### src/rtl/dds_sched_pkg.sv
// Shared widths, configuration payload and helpers for the DDS clock-enable scheduler.
package dds_sched_pkg;

  localparam int unsigned FW_W    = 32;
  localparam int unsigned ACC_W   = 32;
  localparam int unsigned CH_W    = 4;
  localparam int unsigned NCH_MAX = 16;

  // One pending configuration request: target channel, new word, phase clear.
  typedef struct packed {
    logic [CH_W-1:0] ch;
    logic [FW_W-1:0] fw;
    logic            clr;
  } cfg_t;

  // True when a requested channel index exists in an nch-channel instance.
  function automatic logic ch_in_range(input logic [CH_W-1:0] ch, input int unsigned nch);
    return 32'(ch) < nch;
  endfunction

endpackage

### src/rtl/dds_cfg_port.sv
// Valid/ready configuration capture with a single pending slot and range check.
module dds_cfg_port
  import dds_sched_pkg::*;
#(
  parameter int unsigned NCH = 4
) (
  input  logic            clk,
  input  logic            rst,
  input  logic            cfg_vld,
  output logic            cfg_rdy,
  input  logic [CH_W-1:0] cfg_ch,
  input  logic [FW_W-1:0] cfg_fw,
  input  logic            cfg_clr,
  output logic            cfg_err,
  output logic            apply_req,
  output cfg_t            pend,
  input  logic            apply_ack
);

  logic bad;
  logic xfer_c;

  assign xfer_c = cfg_vld & cfg_rdy;

  // Pending register: in-range requests wait for their slot, out-of-range ones are dropped next cycle.
  always_ff @(posedge clk) begin
    if (rst) begin
      cfg_rdy   <= 1'b0;
      cfg_err   <= 1'b0;
      apply_req <= 1'b0;
      bad       <= 1'b0;
      pend      <= '0;
    end else begin
      cfg_err <= bad;
      cfg_rdy <= !(apply_req | bad) & !xfer_c;
      bad     <= 1'b0;
      if (apply_ack) begin
        apply_req <= 1'b0;
      end
      if (xfer_c) begin
        pend      <= '{ch: cfg_ch, fw: cfg_fw, clr: cfg_clr};
        apply_req <= ch_in_range(cfg_ch, NCH);
        bad       <= !ch_in_range(cfg_ch, NCH);
      end
    end
  end

endmodule

### src/rtl/dds_clken_sched.sv
// Multi-channel fractional clock-enable generator sharing one phase adder round-robin.
module dds_clken_sched
  import dds_sched_pkg::*;
#(
  parameter int unsigned NCH   = 4,
  parameter int unsigned U_DLY = 1
) (
  input  logic            clk,
  input  logic            rst,
  input  logic [NCH-1:0]  ch_en,
  input  logic            sync_clr,
  input  logic            cfg_vld,
  output logic            cfg_rdy,
  input  logic [CH_W-1:0] cfg_ch,
  input  logic [FW_W-1:0] cfg_fw,
  input  logic            cfg_clr,
  output logic            cfg_err,
  output logic [NCH-1:0]  enb,
  output logic [CH_W-1:0] slot
);

  // Elaboration guard on the supported channel count.
  if (NCH < 2 || NCH > NCH_MAX) begin : g_bad_nch
    $error("dds_clken_sched: NCH must be in 2..16");
  end

  // U_DLY is kept for interface compatibility only; it carries no behaviour here.
  logic unused_dly;
  assign unused_dly = ^32'(U_DLY);

  logic [ACC_W-1:0] acc [NCH];
  logic [FW_W-1:0]  fw  [NCH];

  cfg_t             pend;
  logic             apply_req;
  logic             apply_ack_c;
  logic [ACC_W-1:0] acc_sel_c;
  logic [FW_W-1:0]  fw_sel_c;
  logic             en_sel_c;
  logic [ACC_W:0]   sum_c;

  dds_cfg_port #(
    .NCH(NCH)
  ) u_cfg (
    .clk      (clk),
    .rst      (rst),
    .cfg_vld  (cfg_vld),
    .cfg_rdy  (cfg_rdy),
    .cfg_ch   (cfg_ch),
    .cfg_fw   (cfg_fw),
    .cfg_clr  (cfg_clr),
    .cfg_err  (cfg_err),
    .apply_req(apply_req),
    .pend     (pend),
    .apply_ack(apply_ack_c)
  );

  // Select the served channel's state and run the shared adder; flag an apply in its slot.
  always_comb begin
    acc_sel_c = '0;
    fw_sel_c  = '0;
    en_sel_c  = 1'b0;
    for (int k = 0; k < NCH; k++) begin
      if (slot == CH_W'(k)) begin
        acc_sel_c = acc[k];
        fw_sel_c  = fw[k];
        en_sel_c  = ch_en[k];
      end
    end
    sum_c       = {1'b0, acc_sel_c} + {1'b0, fw_sel_c};
    apply_ack_c = apply_req & !sync_clr & (pend.ch == slot);
  end

  // Slot counter, accumulator/word update and carry-to-enable register.
  always_ff @(posedge clk) begin
    if (rst) begin
      slot <= '0;
      enb  <= '0;
      for (int k = 0; k < NCH; k++) begin
        acc[k] <= '0;
        fw[k]  <= '0;
      end
    end else if (sync_clr) begin
      // Phase alignment: words survive, phases and the slot restart.
      slot <= '0;
      enb  <= '0;
      for (int k = 0; k < NCH; k++) begin
        acc[k] <= '0;
      end
    end else begin
      slot <= (slot == CH_W'(NCH - 1)) ? '0 : slot + CH_W'(1);
      enb  <= '0;
      for (int k = 0; k < NCH; k++) begin
        if (slot == CH_W'(k)) begin
          // The sum this cycle already used the old word; the new one takes effect next visit.
          if (apply_ack_c) begin
            fw[k] <= pend.fw;
          end
          if (apply_ack_c && pend.clr) begin
            acc[k] <= '0;
          end else if (en_sel_c) begin
            acc[k] <= sum_c[ACC_W-1:0];
            enb[k] <= sum_c[ACC_W];
          end
        end
      end
    end
  end

endmodule

### config.mk
export PLATFORM = ihp-sg13g2
export DESIGN_NAME = dds_clken_sched
export DESIGN_NICKNAME = d
export VERILOG_FILES = /design/src/rtl/dds_sched_pkg.sv /design/src/rtl/dds_cfg_port.sv /design/src/rtl/dds_clken_sched.sv
export SDC_FILE = /design/constraint.sdc
export NUM_CORES = 1
export LEC_CHECK = 0
export ABC_CLOCK_PERIOD_IN_PS = 3300
export BUFFER_PORTS_ARGS = -buffer_cell sg13g2_buf_2
export CORE_UTILIZATION = 45
export DETAILED_ROUTE_END_ITERATION = 10
export PLACE_DENSITY = 0.74
export REMOVE_ABC_BUFFERS = 1
export SKIP_LAST_GASP = 1
export SYNTH_ARGS = -nofsm -noshare
export SYNTH_HDL_FRONTEND = slang
export SYNTH_SLANG_ARGS = --single-unit
### constraint.sdc
create_clock -name clk -period 3.3 [get_ports clk]
set_clock_uncertainty 0.05 [all_clocks]
set_input_delay 0.825 -clock clk [delete_from_list [all_inputs] [get_ports clk]]
set_output_delay 0.825 -clock clk [all_outputs]
set_load 0.01 [all_outputs]
==> results of run 1 <==
logic make-up (layout without fill, tap and decap cells):
group / Yosys count / in the layout / share of synthesized area
flops: 305 / 305 / 0.493
compound gates: 395 / 395 / 0.126
other cells: 1 / 305 / 0.000239
simple gates: 683 / 683 / 0.187
xor+xnor: 62 / 62 / 0.0297
buf+inv: 250 / 342 / 0.0779
mux: 73 / 73 / 0.0866
worst max-delay path, delay by kind of cell, from the launching register on:
kind	cells	cell delay, ns
compound gates	1	0.06
xor+xnor	1	0.18
buf+inv	6	1.25
flops	1	0.37
simple gates	4	0.97
layout make-up:
class / instances / area, um^2
inverter: 54 / 294
timing repair buffer: 237 / 1960
clock buffer: 50 / 2070
multi-input combinational: 1213 / 13000
fill: 3651 / 32100
tie: 305 / 2210
clock inverter: 1 / 5.44
sequential: 305 / 14900
cells in the mapped netlist (all sizes together):
| master | number | area share |
|---|---|---|
| nand2 | 315 | 0.075 |
| dfrbpq | 305 | 0.49 |
| o21ai | 275 | 0.082 |
| buf | 194 | 0.067 |
| nand2b | 146 | 0.044 |
| mux4 | 65 | 0.082 |
| nand3 | 60 | 0.018 |
| inv | 54 | 0.0097 |
| nor2 | 52 | 0.013 |
| a21oi | 47 | 0.014 |
| a22oi | 39 | 0.014 |
| xnor2 | 32 | 0.015 |
| xor2 | 30 | 0.014 |
| and2 | 26 | 0.0078 |
| nor2b | 19 | 0.0057 |
| a21o | 17 | 0.0072 |
| a221oi | 17 | 0.0081 |
| nor3 | 16 | 0.0050 |
| or2 | 15 | 0.0045 |
| nand4 | 11 | 0.0039 |
| mux2 | 8 | 0.0049 |
| and3 | 7 | 0.0029 |
| nor4 | 7 | 0.0032 |
| nand3b | 4 | 0.0017 |
| or4 | 4 | 0.0019 |
| dlygate4sd1 | 2 | 0.00096 |
| and4 | 1 | 0.00048 |
| tiehi | 1 | 0.00024 |
through the flow:
stage / instances / instance area, um^2
after CTS: 2164 / 34500
final: 2165 / 34500
after detailed placement: 2113 / 32400
after floorplan: 1877 / 30500
after global placement: 2113 / 32400
after global routing: 2165 / 34500
worst paths after layout:
kind                        end  depth (start not counted)  slack, ns      start
setup / recovery      fw[0][28]                         12       0.27    slot[0]
hold / removal    u_cfg.cfg_rdy                          1       0.20  u_cfg.bad
setup reg to reg      fw[0][28]                         12       0.27    slot[0]
hold reg to reg   u_cfg.cfg_rdy                          1       0.20  u_cfg.bad
layer usage:
metal	up-vias	global-route usage	part of all wire
Metal1	6783	-	-
Metal2	5949	0.211	0.52
Metal3	322	0.140	0.44
Metal4	2	0.00246	0.035
Metal5	-	0	0.000052
power by group:
group / internal (mW) / switching (mW) / total, mW
combinational: 0.155 / 0.162 / 0.317
clock: 2.00 / 1.08 / 3.08
sequential: 5.04 / 0.0222 / 5.07
flip-flops by register name, indices dropped and copies added, names as in the netlist:
signal	flops
acc	128
fw	128
u_cfg.pend	37
enb	4
slot	4
u_cfg.apply_req	1
u_cfg.bad	1
u_cfg.cfg_err	1
u_cfg.cfg_rdy	1
cells in the final DEF (no fill, tap or decap), types with 14 or more instances in the layout:
| master | n |
|---|---|
| buf_2 | 74 |
| buf_16 | 41 |
| a21oi_1 | 46 |
| a21o_1 | 15 |
| xnor2_1 | 32 |
| nor2_1 | 49 |
| buf_8 | 14 |
| nand2b_1 | 145 |
| o21ai_1 | 275 |
| a22oi_1 | 39 |
| nor2b_1 | 19 |
| or2_1 | 14 |
| nor3_1 | 15 |
| tiehi | 305 |
| xor2_1 | 30 |
| nand3_1 | 60 |
| buf_1 | 155 |
| inv_1 | 55 |
| and2_1 | 26 |
| mux4_1 | 65 |
| dfrbpq_1 | 305 |
| nand2_1 | 315 |
| a221oi_1 | 17 |
what timing repair did:
item / CTS / global route
gates resized for setup: 0 / 1
setup buffers: 0 / 1
endpoints found under the hold margin: 0 / 0
setup endpoints to repair: 0 / 12
==> impl_results.md, run 1 <==
- CTS sink cnt: 305
- Fin. max-slew vios: 0
- Root Driver: buf_8
- Share of layout cells above drive strength 1: 0.0674
- Pre-CTS setup slack: 0.0109 ns
- Crit path cell chain: buf_4 > buf_1 > xor2_1 > nor4_2 > nand2b_1 > nor4_2 > buf_4 > buf_1 > buf_1 > buf_1 > nand2_1 > o21ai_1
- CTS H-tree depth: 3
- Num rows: 68
- Pwr Total: 8.47 mW
- Least-Margin Pin Slew: 0.565 ns
- Static leakage: 2190 nW
- Core area: 66600 um^2
- Synthesized area: between 30000 and 40000 um^2
- DR pass1 iterations: 5
- Worst-path clk slew: 0.03 ns
- Routed wl Metal3: 25600 um
- DRT Metal2 WL: approximately 30000 um
- Worst endpoint required time: 3.42 ns
- CP max stage cell: dfrbpq_1
- # DRC: 0
- GRT overflow: 0
- Antenna cells: 0
- Detailed Place HPWL: 44500 um
- Nets: roughly 2200
- Largest net degree at the start of global routing: 9
- Die width: 295 um
- Final setup margin: between 0.2 and 0.3 ns
- Pwr dens: 245 nW/um^2
- Cells after Synth: 1769
- Tmin final: about 3 ns
- Crit end category: flop
- Final Core Density: 0.518
- Full die area: 86800 um^2
- HP Class: reg2reg
- Slew HR: 0.775
- Peak VDD IR: 6.29 mV
- Most frequent CP cell: buf_1
- Endpoints failing hold: 0
- Synth Area per Inst: 17.1 um^2
- Vias in the first global route: 13400
- WL final: between 50000 and 60000 um
- Max-fanout violation count: 0
- Chip Height: 295 um
- Max Freq: ~330 MHz
- Post-synth cell types: 40
- Worst Path Arrival: 3.15 ns
- Outcome: finished, final reports clean
- Crit path kind: reg2reg
- Initial antenna violation count: 0
- Synth warn: 1
- Routed Metal4 length: 2020 um
- Per-cell routed wire length: 26.6 um
- Flops & latches, synth: 305
- Final GP Congestion: 0.477
- Drt via density: 6.03
- Clock latency at the later pin of the worst-skew pair: 0.31 ns
- CP max FO: 8
- Total GRT Usage: 0.0867
- Port Buffers: 54
- Tapcell Cnt: 0
- Number of CTS-inserted buffers: 48
- Wire length of the first global-routing pass: roughly 90000 um
- Max Cap Viol: 0
- TritonCTS clock tree: built
- Seq/Total Area, Yosys: 0.493
- Hold Buf Count CTS: 0
- Slowest stage delay, CP: roughly 0.37 ns
- Io pins: 55
- RSZ-0062 raised after global routing: no
- Deepest clock path buffer count: 3
- Setup TNS: 0 ns
- Tcrit/Tclk final: 0.918
- 1st-iter DRT viols: 575
- Crit start category: flop
- Final setup violation count: 0
- P&R area growth vs syn: 13.8%
- Vias: 13100
- Initial Utilization: 0.455
- Hold slack: 0.202 ns
- Antenna Nets Post-Route: 0
Power figures use the tool's default switching activity.
==> run 2, diff against run 1 <==
Settings changed: CTS_BUF_LIST from default to sg13g2_buf_4 sg13g2_buf_8.
==> run 2 against run 1 <==
  * Fmax decreased by 0.81%
  * Routed wire length shrank 0.89%
  * Critical endpoint is now acc[0][20]
  * Largest power group unchanged
  * Combinational power about the same
==> impl_results.md, run 2 (synthesized netlist as in run 1, its figures left out) <==
- Outcome: finished, final reports clean
- Storage cell area: between 10000 and 15000 um^2
- Crit path kind: reg2reg
- Critical Path End: acc[0][20]
- CTS sink cnt: 305
- Pwr Total: 7.40 mW
- NetSw: 1.11 mW
- Setup TNS: 0 ns
- Deepest clock path buffer count: 3
- Logic pwr share: 0.043
- # DRC: 0
- Slew HR: 0.791
- GRT overflow: 0
- Multi-input gate area: 13000 um^2
- Peak VDD IR: 4.27 mV
- Static leakage: 2220 nW
- Max Cap Viol: 0
- RSZ-0062 raised after global routing: no
- Final setup margin: 0.246 ns
- Antenna Nets Post-Route: 0
- Largest net degree at the start of global routing: 9
- Pwr dens: 220 nW/um^2
- Vias: ~13000
- Reg power frac: 0.683
- Placed cell count: 2113
- Most frequent cells in the layout: nand2_1 (315), dfrbpq_1 (305), tiehi (305), o21ai_1 (275), buf_1 (155)
- Origin of the worst setup path: slot[0]
- Tcrit/Tclk final: 0.925
- Hold Startpoint: u_cfg.bad
- Wire length of the first global-routing pass: approximately 90000 um
- Cell area after layout: about 34000 um^2
- Routed wl Metal3: 25200 um
- Initial antenna violation count: 0
- Dpl cell area: 32400 um^2
- Final Core Density: 0.505
- Initial Utilization: 0.455
- Worst r2r src: slot[0]
- Int Pwr: 6.29 mW
- Per-cell routed wire length: 26.3 um
- Fin. max-slew vios: 0
- Pre-CTS setup slack: 0.0109 ns
- DR pass1 iterations: 5
- Vias in the first global route: 13300
- Full die area: between 80000 and 90000 um^2
- DR top layer: Metal5
- Antenna cells: 0
- Worst endpoint required time: 3.42 ns
- Chip Height: 295 um
- Total GRT Usage: 0.0861
- Hold slack: 0.206 ns
- TritonCTS clock tree: built
- Tmin final: between 3 and 4 ns
- Net Sw Frac: 0.150
- 1st-iter DRT viols: 625
- Hold depth: 1
- HP Class: reg2reg
- Drt via density: around 6
- Final GP Congestion: 0.477
- Least-Margin Pin Slew: between 0.5 and 0.6 ns
- Clk pwr share: 0.275
- Num rows: 68
- Number of CTS-inserted buffers: 48
- RR Endpoint: acc[0][20]
- Clock latency at the later pin of the worst-skew pair: 0.30 ns
- DRT Metal2 WL: approximately 30000 um
- Largest regs: acc: 128 flops, fw: 128 flops, u_cfg.pend: 37 flops
- Port Buffers: 54
- Endpoints failing hold: 0
- Root Driver: buf_8
- Max-fanout violation count: 0
- CP max FO: 8
- CTS H-tree depth: 3
- Io pins: 55
- Detailed Place HPWL: 44500 um
- Share of layout cells above drive strength 1: 0.0674
- Most common cell after layout, fill and taps aside: nand2_1
- Nets: 2209
- Reg2reg path depth: 12
- Worst Path Arrival: roughly 3.2 ns
- Routed Metal4 length: 2190 um
- WL final: approximately 57000 um
- P&R area growth vs syn: 10.8%
- Crit end category: flop
- Tapcell Cnt: 0
- Hold Buf Count CTS: 0
- Non-filler cells, final: about 2200
- Max Freq: 327 MHz
- Die width: 295 um
- Reg-to-reg setup timing slack: 0.25 ns
- Core area: 66600 um^2
- FILL cells: roughly 3700
- Final setup violation count: 0
- Worst-path clk slew: 0.03 ns
- Crit start category: flop
==> run 2: cell types whose count changed in the layout (fill, tap and decap cells not counted) <==
cell    change
buf_8      +40
inv_8       +1
buf_16     -41
==> run 2: worst min path at each step <==
stage               endpoint  slack (ns)
2_1_floorplan  u_cfg.cfg_rdy        0.18
3_3_place_gp   u_cfg.cfg_rdy        0.19
3_5_place_dp   u_cfg.cfg_rdy        0.20
4_1_cts        u_cfg.cfg_rdy        0.21
5_1_grt        u_cfg.cfg_rdy        0.22
6_report       u_cfg.cfg_rdy        0.21
==> run 2: critical path, cell delays in order, from the launching register on <==
cell and delay (ns):
dfrbpq_1 0.37, buf_4 0.25, buf_1 0.26, mux4_1 0.33
nand3_1 0.19, and3_1 0.13, a221oi_1 0.25, buf_1 0.23
a221oi_1 0.13, nor4_1 0.26, xor2_1 0.28, o21ai_1 0.11
nor2b_1 0.08
==> run 2: what timing repair did <==
| item | in CTS | in global routing |
|---|---|---|
| setup buffers | 0 | 1 |
| setup endpoints to repair | 0 | 14 |
| endpoints found under the hold margin | 0 | 0 |
| gates resized for setup | 0 | 1 |
==> run 2: final cells by class <==
class | count | share of cell area
tie | 305 | 0.0658
multi-input combinational | 1213 | 0.388
clock inverter | 2 | 0.000702
clock buffer | 49 | 0.0344
timing repair buffer | 237 | 0.0582
inverter | 54 | 0.00874
sequential | 305 | 0.444
==> run 2: power groups by stage <==
stage | clock network, mW | registers (mW) | logic [mW]
2_1_floorplan | 0 | 5.12 | 0.223
3_3_place_gp | 0 | 5.11 | 0.305
3_5_place_dp | 0 | 5.11 | 0.308
4_1_cts | 2.05 | 5.05 | 0.309
5_1_grt | 2.18 | 5.05 | 0.343
6_report | 2.03 | 5.05 | 0.316
==> run 2: metal layers <==
metal,vias up,GRT usage
Metal1,6772,-
Metal2,5902,0.209
Metal3,330,0.138
Metal4,2,0.00330
Metal5,-,0
